### config.mk
export PLATFORM = asap7
export DESIGN_NAME = cache_arbiter_flat
export DESIGN_NICKNAME = d
export VERILOG_FILES = /design/src/rtl/cache_arbiter_if.sv /design/src/rtl/cache_arbiter.sv /design/src/flat_wrapper.sv
export SDC_FILE = /design/constraint.sdc
export NUM_CORES = 1
export LEC_CHECK = 0
export BUFFER_PORTS_ARGS = -buffer_cell BUFx2_ASAP7_75t_R
export CAP_MARGIN = 20
export CORE_AREA = 1 1 49.2 49.4
export CORNER = TC
export CTS_CLUSTER_DIAMETER = 5
export DETAILED_ROUTE_END_ITERATION = 6
export DIE_AREA = 0 0 50.2 50.4
export SYNTH_ARGS = -nofsm -noshare
export SYNTH_HDL_FRONTEND = slang
export SYNTH_SLANG_ARGS = --single-unit
### constraint.sdc
# times in ps, capacitances in fF
create_clock -name clk -period 1210 [get_ports clk]
set_input_delay 242 -clock clk [delete_from_list [all_inputs] [get_ports clk]]
set_output_delay 242 -clock clk [all_outputs]
set_load 2 [all_outputs]
### src/rtl/cache_arbiter_if.sv
// Bus bundle joining the I-cache and D-cache miss paths, the arbiter and the shared memory port.
// The master modport is the arbiter's view; the slave modport is the caches/memory side.
interface cache_arbiter_if #(
    parameter int LINE_WIDTH = 256
);
    logic                  i_pmem_read;
    logic [31:0]           i_pmem_address;
    logic [LINE_WIDTH-1:0] i_pmem_rdata;
    logic                  i_pmem_resp;

    logic                  d_pmem_read;
    logic                  d_pmem_write;
    logic [31:0]           d_pmem_address;
    logic [LINE_WIDTH-1:0] d_pmem_wdata;
    logic [LINE_WIDTH-1:0] d_pmem_rdata;
    logic                  d_pmem_resp;

    logic                  pmem_read;
    logic                  pmem_write;
    logic [31:0]           pmem_address;
    logic [LINE_WIDTH-1:0] pmem_wdata;
    logic [LINE_WIDTH-1:0] pmem_rdata;
    logic                  pmem_resp;

    modport master (
        input  i_pmem_read, i_pmem_address,
        output i_pmem_rdata, i_pmem_resp,
        input  d_pmem_read, d_pmem_write, d_pmem_address, d_pmem_wdata,
        output d_pmem_rdata, d_pmem_resp,
        output pmem_read, pmem_write, pmem_address, pmem_wdata,
        input  pmem_rdata, pmem_resp
    );

    modport slave (
        output i_pmem_read, i_pmem_address,
        input  i_pmem_rdata, i_pmem_resp,
        output d_pmem_read, d_pmem_write, d_pmem_address, d_pmem_wdata,
        input  d_pmem_rdata, d_pmem_resp,
        input  pmem_read, pmem_write, pmem_address, pmem_wdata,
        output pmem_rdata, pmem_resp
    );
endinterface

### src/rtl/cache_arbiter.sv
// Shares one cacheline memory port between the I-cache and D-cache miss paths, with wait counters.
// Define ARBITER_ROUND_ROBIN_EN for round-robin on simultaneous requests; otherwise D has fixed priority.
//
// state   | meaning
// IDLE    | no transaction; grant on any pending request
// SERVE_I | I-cache line read in flight on the memory port
// SERVE_D | D-cache read or writeback in flight on the memory port
// DONE    | single dead cycle so the finished cache can drop its request
module cache_arbiter #(
    parameter int LINE_WIDTH    = 256,
    parameter int COUNTER_WIDTH = 32
) (
    input  logic                     clk,
    input  logic                     rst,
    cache_arbiter_if.master          bus,
    output logic [COUNTER_WIDTH-1:0] i_wait_count,
    output logic [COUNTER_WIDTH-1:0] d_wait_count
);

    typedef enum logic [1:0] {
        IDLE    = 2'd0,
        SERVE_I = 2'd1,
        SERVE_D = 2'd2,
        DONE    = 2'd3
    } state_t;

    state_t state;
    logic   d_req;
    logic   grant_d;

    assign d_req = bus.d_pmem_read | bus.d_pmem_write;

`ifdef ARBITER_ROUND_ROBIN_EN
    logic last_grant_d;

    // On a tie, hand the port to whoever did not get it last time.
    assign grant_d = d_req & (~bus.i_pmem_read | ~last_grant_d);

    always_ff @(posedge clk or posedge rst) begin
        if (rst) begin
            last_grant_d <= 1'b0;
        end else if (state == IDLE) begin
            if (grant_d) begin
                last_grant_d <= 1'b1;
            end else if (bus.i_pmem_read) begin
                last_grant_d <= 1'b0;
            end
        end
    end
`else
    assign grant_d = d_req;
`endif

    always_ff @(posedge clk or posedge rst) begin
        if (rst) begin
            state            <= IDLE;
            bus.pmem_read    <= 1'b0;
            bus.pmem_write   <= 1'b0;
            bus.pmem_address <= '0;
            bus.pmem_wdata   <= '0;
        end else begin
            case (state)
                IDLE: begin
                    if (grant_d) begin
                        // A simultaneous read and write means writeback before fill.
                        bus.pmem_address <= bus.d_pmem_address;
                        bus.pmem_wdata   <= bus.d_pmem_wdata;
                        bus.pmem_write   <= bus.d_pmem_write;
                        bus.pmem_read    <= ~bus.d_pmem_write;
                        state            <= SERVE_D;
                    end else if (bus.i_pmem_read) begin
                        bus.pmem_address <= bus.i_pmem_address;
                        bus.pmem_write   <= 1'b0;
                        bus.pmem_read    <= 1'b1;
                        state            <= SERVE_I;
                    end
                end
                SERVE_I, SERVE_D: begin
                    if (bus.pmem_resp) begin
                        bus.pmem_read  <= 1'b0;
                        bus.pmem_write <= 1'b0;
                        state          <= DONE;
                    end
                end
                DONE: begin
                    state <= IDLE;
                end
                default: begin
                    state <= IDLE;
                end
            endcase
        end
    end

    // Response and data pass straight through to the granted cache only.
    assign bus.i_pmem_resp  = (state == SERVE_I) & bus.pmem_resp;
    assign bus.d_pmem_resp  = (state == SERVE_D) & bus.pmem_resp;
    assign bus.i_pmem_rdata = bus.i_pmem_resp ? bus.pmem_rdata : '0;
    assign bus.d_pmem_rdata = bus.d_pmem_resp ? bus.pmem_rdata : '0;

    always_ff @(posedge clk or posedge rst) begin
        if (rst) begin
            i_wait_count <= '0;
            d_wait_count <= '0;
        end else begin
            if (bus.i_pmem_read && (state != SERVE_I) && (i_wait_count != '1)) begin
                i_wait_count <= i_wait_count + COUNTER_WIDTH'(1);
            end
            if (d_req && (state != SERVE_D) && (d_wait_count != '1)) begin
                d_wait_count <= d_wait_count + COUNTER_WIDTH'(1);
            end
        end
    end

endmodule

### src/flat_wrapper.sv
// flat-port wrapper written by rule: the top's interface ports become plain ports
module cache_arbiter_flat 
#(
    parameter int LINE_WIDTH    = 256,
    parameter int COUNTER_WIDTH = 32
)
  (clk, rst, i_wait_count, d_wait_count, bus_i_pmem_read, bus_i_pmem_address, bus_i_pmem_rdata, bus_i_pmem_resp, bus_d_pmem_read, bus_d_pmem_write, bus_d_pmem_address, bus_d_pmem_wdata, bus_d_pmem_rdata, bus_d_pmem_resp, bus_pmem_read, bus_pmem_write, bus_pmem_address, bus_pmem_wdata, bus_pmem_rdata, bus_pmem_resp);
  cache_arbiter_if #(.LINE_WIDTH(LINE_WIDTH)) bus_i ();
  input  logic clk;
  input  logic rst;
  output logic [COUNTER_WIDTH-1:0] i_wait_count;
  output logic [COUNTER_WIDTH-1:0] d_wait_count;
  input wire logic [$bits(bus_i.i_pmem_read)-1:0] bus_i_pmem_read;
  input wire logic [$bits(bus_i.i_pmem_address)-1:0] bus_i_pmem_address;
  output wire logic [$bits(bus_i.i_pmem_rdata)-1:0] bus_i_pmem_rdata;
  output wire logic [$bits(bus_i.i_pmem_resp)-1:0] bus_i_pmem_resp;
  input wire logic [$bits(bus_i.d_pmem_read)-1:0] bus_d_pmem_read;
  input wire logic [$bits(bus_i.d_pmem_write)-1:0] bus_d_pmem_write;
  input wire logic [$bits(bus_i.d_pmem_address)-1:0] bus_d_pmem_address;
  input wire logic [$bits(bus_i.d_pmem_wdata)-1:0] bus_d_pmem_wdata;
  output wire logic [$bits(bus_i.d_pmem_rdata)-1:0] bus_d_pmem_rdata;
  output wire logic [$bits(bus_i.d_pmem_resp)-1:0] bus_d_pmem_resp;
  output wire logic [$bits(bus_i.pmem_read)-1:0] bus_pmem_read;
  output wire logic [$bits(bus_i.pmem_write)-1:0] bus_pmem_write;
  output wire logic [$bits(bus_i.pmem_address)-1:0] bus_pmem_address;
  output wire logic [$bits(bus_i.pmem_wdata)-1:0] bus_pmem_wdata;
  input wire logic [$bits(bus_i.pmem_rdata)-1:0] bus_pmem_rdata;
  input wire logic [$bits(bus_i.pmem_resp)-1:0] bus_pmem_resp;
  assign bus_i.i_pmem_read = bus_i_pmem_read;
  assign bus_i.i_pmem_address = bus_i_pmem_address;
  assign bus_i_pmem_rdata = bus_i.i_pmem_rdata;
  assign bus_i_pmem_resp = bus_i.i_pmem_resp;
  assign bus_i.d_pmem_read = bus_d_pmem_read;
  assign bus_i.d_pmem_write = bus_d_pmem_write;
  assign bus_i.d_pmem_address = bus_d_pmem_address;
  assign bus_i.d_pmem_wdata = bus_d_pmem_wdata;
  assign bus_d_pmem_rdata = bus_i.d_pmem_rdata;
  assign bus_d_pmem_resp = bus_i.d_pmem_resp;
  assign bus_pmem_read = bus_i.pmem_read;
  assign bus_pmem_write = bus_i.pmem_write;
  assign bus_pmem_address = bus_i.pmem_address;
  assign bus_pmem_wdata = bus_i.pmem_wdata;
  assign bus_i.pmem_rdata = bus_pmem_rdata;
  assign bus_i.pmem_resp = bus_pmem_resp;
  cache_arbiter #(.LINE_WIDTH(LINE_WIDTH), .COUNTER_WIDTH(COUNTER_WIDTH)) u_core (.clk(clk), .rst(rst), .bus(bus_i), .i_wait_count(i_wait_count), .d_wait_count(d_wait_count));
endmodule
# Yosys cells after proc, flatten, opt, wreduce, memory -nomap -nowiden
# Cells that the tools add are included.
# W data, S select, Z words.
totals:
  wordCells: 49
  output_inout_bits: 868
  reg_bits: 356
op_classes:
  bitwise: 4
  n_reduce_logical: 12
  eq_ne: 9
  add_sub_neg: 2
  muxes: 15
op_table:
  columns: ["op", "n"]
  rows:
  - ["$mux W256", 2]
  - ["$add A32 B1 Y32 const B", 2]
  - ["$mux W32", 2]
  - ["$ne A32 B32 Y1 const B", 2]
  - ["$mux W2", 3]
  - ["$pmux W2 S3", 1]
  - ["$reduce_and A2 Y1", 3]
  - ["$mux W1", 5]
  - ["$eq A2 B2 Y1 const B", 2]
  - ["$logic_and A1 B1 Y1", 4]
  - ["$ne A2 B2 Y1 const B", 2]
  - ["$pmux W1 S2", 2]
  - ["$reduce_bool A2 Y1", 2]
  - ["$ne A3 B2 Y1 const B", 1]
  - ["$reduce_and A3 Y1", 1]
  - ["$and A1 B1 Y1", 2]
  - ["$eq A2 B1 Y1 const B", 1]
  - ["$logic_not A2 Y1", 1]
  - ["$ne A2 B1 Y1 const B", 1]
  - ["$reduce_or A2 Y1", 1]
  - ["$not A1 Y1", 1]
  - ["$or A1 B1 Y1", 1]

# Logic depth before layout (Yosys ltp)
# Gate-level depths: netlist of the first run.
depth:
  depth_word: 4
  mapped_depth: 8

# Least setup slack after synthesis of the first run
# Ideal clock, no wire load.
synth_path:
  path_type: "input to output"
  start: "input bus_pmem_resp"
  end: "output bus_i_pmem_rdata[100]"
  cell_stages: 4
  path_slack_ps: 597.7
  required_ps: 968.0
  n_path_buf: 2
  t_arrival_ps: 370.3
  path_cell_list: "AND3x1 > BUFx2 > BUFx2 > AND2x2"
synth_via:
  elab_chain_len: 2
synth_lines:
  columns: ["item", "line", "source"]
  rows:
  - ["start: declaration", "flat_wrapper.sv:28", "input wire logic [$bits(bus_i.pmem_resp)-1:0] bus_pmem_resp;"]
  - ["$and A1 B1 Y1", "cache_arbiter.sv:96", "assign bus.i_pmem_resp = (state == SERVE_I) & bus.pmem_resp;"]
  - ["$mux W256", "cache_arbiter.sv:98", "assign bus.i_pmem_rdata = bus.i_pmem_resp ? bus.pmem_rdata : '0;"]
  - ["end: declaration", "flat_wrapper.sv:15", "output wire logic [$bits(bus_i.i_pmem_rdata)-1:0] bus_i_pmem_rdata;"]
# No other way between the ends.

# Worst setup path after layout of the first run
layout_path:
  start: "input bus_pmem_resp"
  end: "output bus_i_pmem_rdata[79]"
# The elaborated chain is that of the path after synthesis.

==> results.txt, run 1 <==
WP data required: 968 ps
Skew-Pair Late Insertion Delay: 101 ps
global route total overflow: 0
Avg WL per Cell: 5.21 um
PortBufs: 1449
Tcrit/Tclk final: 68.3%
kind of critical path: in2out
Max-Cap Viols: 0
area of the mapped netlist: 290 um2
register area: 135 um2
top-count cell post-synth: AND2x2
clock buffer count from CTS: 70
Final TNS setup: 0 ps
Initial Util: 12.5%
Slew Viols, Final: 0
Die H: 50.4 um
drt drc: 0
CP endpoint: bus_i_pmem_rdata[79]
Synth Register Bits: 356
Worst Tran Pin Value: 261 ps
top_reg_cell synth: DFFASRHQNx1
sequential share of the synthesized area: 46.5%
H-tree lvl count: 3
nature of the critical path endpoint: output pin
PostCTS Resize Cnt: 0
final instance area: 455 um2
Final Setup Violations: 0
reg2reg path depth: 5
drt via density: 6.95
RSZ-0062 raised after global routing: false
HPWL after DPL: 20700 um
post-route ant nets: 0
layout cell share with drive strength beyond 1: 62.3%
Ports: 1450
FILL cells: 9701
Reg clk slew, reported paths: 11 ps
type of the most critical hold path: reg2reg
drt pass-1 iters: 5
Tot Pwr: 0.00277 W
Async SR Flop Fraction: 100%
Root Buffer: BUFx16f
VDD IR-drop max: 2.37 mV
clock sinks: 356
hold buffers post-CTS: 0
Max Fclk: 1.21 GHz
Yosys top cell by area: DFFASRHQNx1
area of placed instances: 415 um2
slew margin rel.: 18.5%
mean post-synth cell area: 0.130 um2
synth top area cells: DFFASRHQNx1 (47%), AND2x2 (16%), OA21x2 (10%)
Area Overhead vs Synth: 56.7%
status: completed
Syn. warnings: 1
Reg-to-Reg Start: u_core.state[1]
static leakage: 404 nW
post-synth top area share: 46.5%
initial DRC count: 788
flop2flop setup slack: 708 ps
CP arrival: 584 ps
skew final: 13.8 ps
post-CTS setup buffer count: 0
Die Width: 50.2 um
GRT M2 Usage: 19.5%
P per Cell Area: 6080 mW/mm2
Crit. Startpoint: bus_pmem_resp
GRT Max-Usage Layer: M2
CTS tree: done
core area: 0.00231 mm2
largest net degree at the start of global routing: 117
WL final: 23200 um
Tot GR Track Use: 10.6%
Synth Instances: 2225
vias in the first global route: 27300
grt M3 use: 17.4%
fin nets: 4543
CTS Buffer Depth: 3
via count: 31000
worst r2r dst: u_core.bus.pmem_wdata[159]
endpoints failing hold: 0
area of the multi-input gates: 127 um2
DIE AREA: 0.00253 mm2
Site Rows: 178
RePlAce Congestion: 0.641
maximum fanout along the worst path: 116
CP startpoint kind: input pin
Synth top cells by count: AND2x2 (521), INVx1 (360), DFFASRHQNx1 (356), OR3x1 (320), OA21x2 (290)
minimum period implied by the final worst setup slack: 826 ps
GR Util M4: 10.6%
Ant. Diodes: 0
first-pass GRT wire length: 28400 um
Yosys cell types: 26
-- sequential cells by signal, summed over array words and instances, names as in the netlist --
name,cells
u_core.bus.pmem_wdata,256
u_core.bus.pmem_address,32
u_core.d_wait_count,32
u_core.i_wait_count,32
u_core.state,2
u_core.bus.pmem_read,1
u_core.bus.pmem_write,1
-- layout by cell type, fill, tap and decap left out, types with 3 or more instances in the layout --
cell type	instances
CKINVDCx20	5
BUFx2	1452
OR4x1	31
BUFx16f	9
BUFx6f	4
OR3x1	320
INVx5	6
DFFASRHQNx1	356
INVx3	7
XNOR2x2	43
CKINVDCx5p33	3
INVx6	6
XNOR2x1	9
AND2x2	521
OR5x1	14
AO21x1	40
OR2x2	41
BUFx24	61
INVx4	6
NOR2x1	8
BUFx8	11
OA21x2	290
BUFx10	7
INVx1	359
OAI21x1	8
BUFx3	22
TIEHIx1	356
-- how the worst min path moves through the flow --
stage,from,endpoint,slack [ps],depth (start not counted)
final,u_core.bus.pmem_read,u_core.bus.pmem_read,60,1
after global routing,u_core.bus.pmem_read,u_core.bus.pmem_read,62,1
after CTS,u_core.bus.pmem_read,u_core.bus.pmem_read,60,1
after detailed placement,u_core.bus.pmem_read,u_core.bus.pmem_read,59,1
after global placement,u_core.bus.pmem_read,u_core.bus.pmem_read,58,1
after floorplan,u_core.bus.pmem_read,u_core.bus.pmem_read,56,1
-- cell families (layout without fill, tap and decap cells) --
logic type / count (synthesis) / in the layout / synth area share, %
flip-flops: 356 / 356 / 46.5
XOR/XNOR: 52 / 52 / 2.92
AND/OR/NAND/NOR: 945 / 945 / 28.9
other: 1 / 356 / 0.0151
AO/OA/AOI/OAI: 344 / 344 / 12.0
buffers and inverters: 527 / 1962 / 9.69
-- stage by stage --
stage	setup WS [ps]	hold WS (ps)	util, %	instances
after floorplan	481	55.5	-	2580
after global placement	413	58.2	17.9	4335
after detailed placement	408	58.7	17.9	4335
after CTS	407	59.8	19.6	4461
after global routing	381	61.6	19.6	4461
final	384	59.9	19.6	4461
-- routing by layer --
metal,wire length [um],vias up
M1,-,10100
M2,7380,16500
M3,8970,3338
M5,2010,19
M6,14,10
M4,4800,1036
M7,57,-
-- where the power goes --
| group | switching [W] | internal [W] |
|---|---|---|
| registers | 0.0000594 | 0.000592 |
| clock network | 0.000245 | 0.000631 |
| logic | 0.000685 | 0.000554 |
| total | 0.000989 | 0.00178 |
-- critical path: stages --
cell    delay, ps
BUFx2          22
AND3x1         93
BUFx6f         61
AND2x2         50
BUFx2          23
-- cell type report --
| type | instances | area share [%] |
|---|---|---|
| Timing Repair Buffer | 1476 | 23.8 |
| Sequential cell | 356 | 29.7 |
| Clock buffer | 90 | 7.24 |
| Inverter | 360 | 3.48 |
| Clock inverter | 36 | 1.55 |
| Tie cell | 356 | 3.42 |
| Tap cell | 446 | 2.86 |
| Multi-Input combinational cell | 1341 | 27.9 |
No activity file was read; power rests on OpenSTA's default activity.
==> inputs of run 2 (changes only) <==
clock period = 732 ps   (was 1210 ps; I/O delays follow)
==> run 2 against run 1 <==
Setup slack got worse by 300 ps. Sequential power rose by 66%. Clock skew grew 8.4 ps. Sequential share of layout area grew 0.062 points. Sequential cell count unchanged. Clock-buffer cell count decreased by 5. First-iteration DRC count shrank 18%. Combinational power increased by 65%. Design area down 0.21%.
==> results.txt, run 2 (synthesized netlist as in run 1, its figures left out) <==
status: completed (unchanged)
Skew-Pair Late Insertion Delay: 107 ps (was 101 ps)
minimum period implied by the final worst setup slack: 651 ps
clock buffer count from CTS: 67 (was 70)
Area Overhead vs Synth: 56.4% (was 56.7%)
post-CTS setup buffer count: 0 (unchanged)
reg2reg path depth: 4 (was 5)
drt drc: 0 (unchanged)
flop2flop setup slack: 268 ps (was 708 ps)
initial DRC count: 650 (was 788)
Ports: 1450 (unchanged)
Tot GR Track Use: 10.4% (was 10.6%)
Die Width: 50.2 um (unchanged)
Reg-to-Reg Start: u_core.state[1] (unchanged)
Site Rows: 178 (unchanged)
skew final: 22.2 ps (was 13.8 ps)
P per Cell Area: 9920 mW/mm2 (was 6080 mW/mm2)
hold depth: 1 (unchanged)
core area: 0.00231 mm2 (unchanged)
Max-Cap Viols: 0 (unchanged)
Avg WL per Cell: 5.14 um (was 5.21 um)
WL final: 23000 um (was 23200 um)
kind of critical path: reg2out (was in2out)
hold endpoint: u_core.bus.pmem_read (unchanged)
Final TNS setup: 0 ps (unchanged)
global route total overflow: 0 (unchanged)
worst r2r dst: u_core.bus.pmem_wdata[15] (was u_core.bus.pmem_wdata[159])
combinational fraction of design power: 45.6% (was 44.8%)
Die H: 50.4 um (unchanged)
DIE AREA: 0.00253 mm2 (unchanged)
setup ws final: 81.2 ps (was 384 ps)
type of the most critical hold path: reg2reg (unchanged)
CTS tree: done (unchanged)
Tcrit/Tclk final: 88.9%
PostCTS Resize Cnt: 0 (unchanged)
RePlAce Congestion: 0.673 (was 0.641)
largest net degree at the start of global routing: 133 (was 117)
Root Buffer: BUFx16f (unchanged)
Worst path max stage delay: 84 ps (was 93 ps)
vias in the first global route: 26700 (was 27300)
Max Fclk: 1.54 GHz
Crit. Startpoint: u_core.state[0] (was bus_pmem_resp)
Fin Hold WS: 59.2 ps (was 59.9 ps)
first-pass GRT wire length: 28100 um (was 28400 um)
HPWL after DPL: 20500 um (was 20700 um)
hold buffers post-CTS: 0 (unchanged)
clock sinks: 356 (unchanged)
H-tree lvl count: 3 (unchanged)
clock power share: 30.6% (was 31.7%)
sw power: 0.00161 W (was 0.000989 W)
DP Cell Count: 4340 (was 4335)
fin nets: 4546 (was 4543)
CP arrival: 504 ps (was 584 ps)
layout cell share with drive strength beyond 1: 62.3% (about the same)
Worst Tran Pin Value: 300 ps (was 261 ps)
drt via density: 6.92 (was 6.95)
most common cell after layout, fill and taps aside: BUFx2 (unchanged)
PortBufs: 1449 (unchanged)
VDD IR-drop max: 3.56 mV (was 2.37 mV)
CTS Buffer Depth: 3 (unchanged)
Sw Share: 35.9% (was 35.8%)
static leakage: 404 nW (about the same)
Seq pwr share: 23.9% (was 23.5%)
commonest non-fill, non-tap cells in the layout: BUFx2 (1454), AND2x2 (521), INVx1 (359) (was BUFx2 (1452), AND2x2 (521), INVx1 (359))
Ant. Diodes: 0 (unchanged)
RSZ-0062 raised after global routing: false (unchanged)
WP data required: 586 ps (was 968 ps)
max FFs per register: 256 (unchanged)
Reg clk slew, reported paths: 11 ps (about the same)
worst path cell trace: INVx1, AND3x1, BUFx10, BUFx24, AND2x2, BUFx2 (was BUFx2, AND3x1, BUFx6f, AND2x2, BUFx2)
pre-CTS WS: 162 ps (was 408 ps)
crit path max-delay cell type: DFFASRHQNx1 (was AND3x1)
Cell Int Power: 0.00289 W (was 0.00178 W)
Tot Pwr: 0.00450 W (was 0.00277 W)
via count: 30900 (was 31000)
endpoints failing hold: 0 (unchanged)
Slew Viols, Final: 0 (unchanged)
Final Setup Violations: 0 (unchanged)
Initial Util: 12.5% (unchanged)
CP startpoint kind: register (was input pin)
maximum fanout along the worst path: 123 (was 116)
drt pass-1 iters: 5 (unchanged)
min-delay src: u_core.bus.pmem_read (unchanged)
post-route ant nets: 0 (unchanged)
Non-Filler Instances: 4464 (was 4461)
most flop-heavy register: u_core.bus.pmem_wdata (unchanged)
slew margin rel.: 6.35% (was 18.5%)
nature of the critical path endpoint: output pin (unchanged)
==> run 2: cell types whose count changed in the layout (fill, tap and decap cells not counted), sizes merged <==
| cell | previous run | this run |
|---|---|---|
| BUF | 1566 | 1567 |
| CKINVDC | 10 | 9 |
| INV | 386 | 389 |
==> run 2: area by class of cell <==
cell class | instances | area, um2
Multi-Input combinational cell | 1341 | 127
Tie cell | 356 | 15.6
Fill cell | 9658 | 1860
Clock inverter | 38 | 6.30
Tap cell | 446 | 13.0
Sequential cell | 356 | 135
Clock buffer | 85 | 31.3
Timing Repair Buffer | 1482 | 110
Inverter | 360 | 15.8
==> run 2: how the worst max path moves through the flow <==
stage,endpoint,depth (start not counted),slack [ps]
3_5_place_dp,bus_i_pmem_rdata[100],5,162
4_1_cts,bus_i_pmem_rdata[100],5,83
2_1_floorplan,u_core.bus.pmem_address[0],1,99
3_3_place_gp,bus_i_pmem_rdata[100],5,167
6_report,bus_i_pmem_rdata[100],6,81
5_1_grt,bus_i_pmem_rdata[217],6,61
==> run 2: metrics by stage <==
| step | area [um2] | util, % |
|---|---|---|
| floorplan | 306 | - |
| finish | 454 | 19.6 |
| detailed placement | 416 | 18.0 |
| CTS | 453 | 19.6 |
| global route | 454 | 19.6 |
| global placement | 416 | 18.0 |
==> run 2: layer usage <==
layer	vias up	track usage [%]	routed length, um
M1	10100	-	-
M2	16500	19.7	7470
M3	3307	17.0	8770
M4	991	10.2	4650
M5	28	5.39	2020
M6	8	0	9
M7	-	0.198	49
==> run 2: critical path, delay by kind of cell (launching register included) <==
| family | cells | cell delay (ps) |
|---|---|---|
| simple gates | 2 | 109 |
| buf+inv | 4 | 126 |
| flops | 1 | 84 |
==> run 2: power groups by stage <==
stage          Sequential [W]  Combinational [W]  Clock [W]
5_1_grt               0.00109            0.00215    0.00141
3_5_place_dp          0.00108            0.00206          0
2_1_floorplan         0.00108            0.00127          0
4_1_cts               0.00107            0.00207    0.00139
6_report              0.00108            0.00205    0.00138
3_3_place_gp          0.00108            0.00206          0
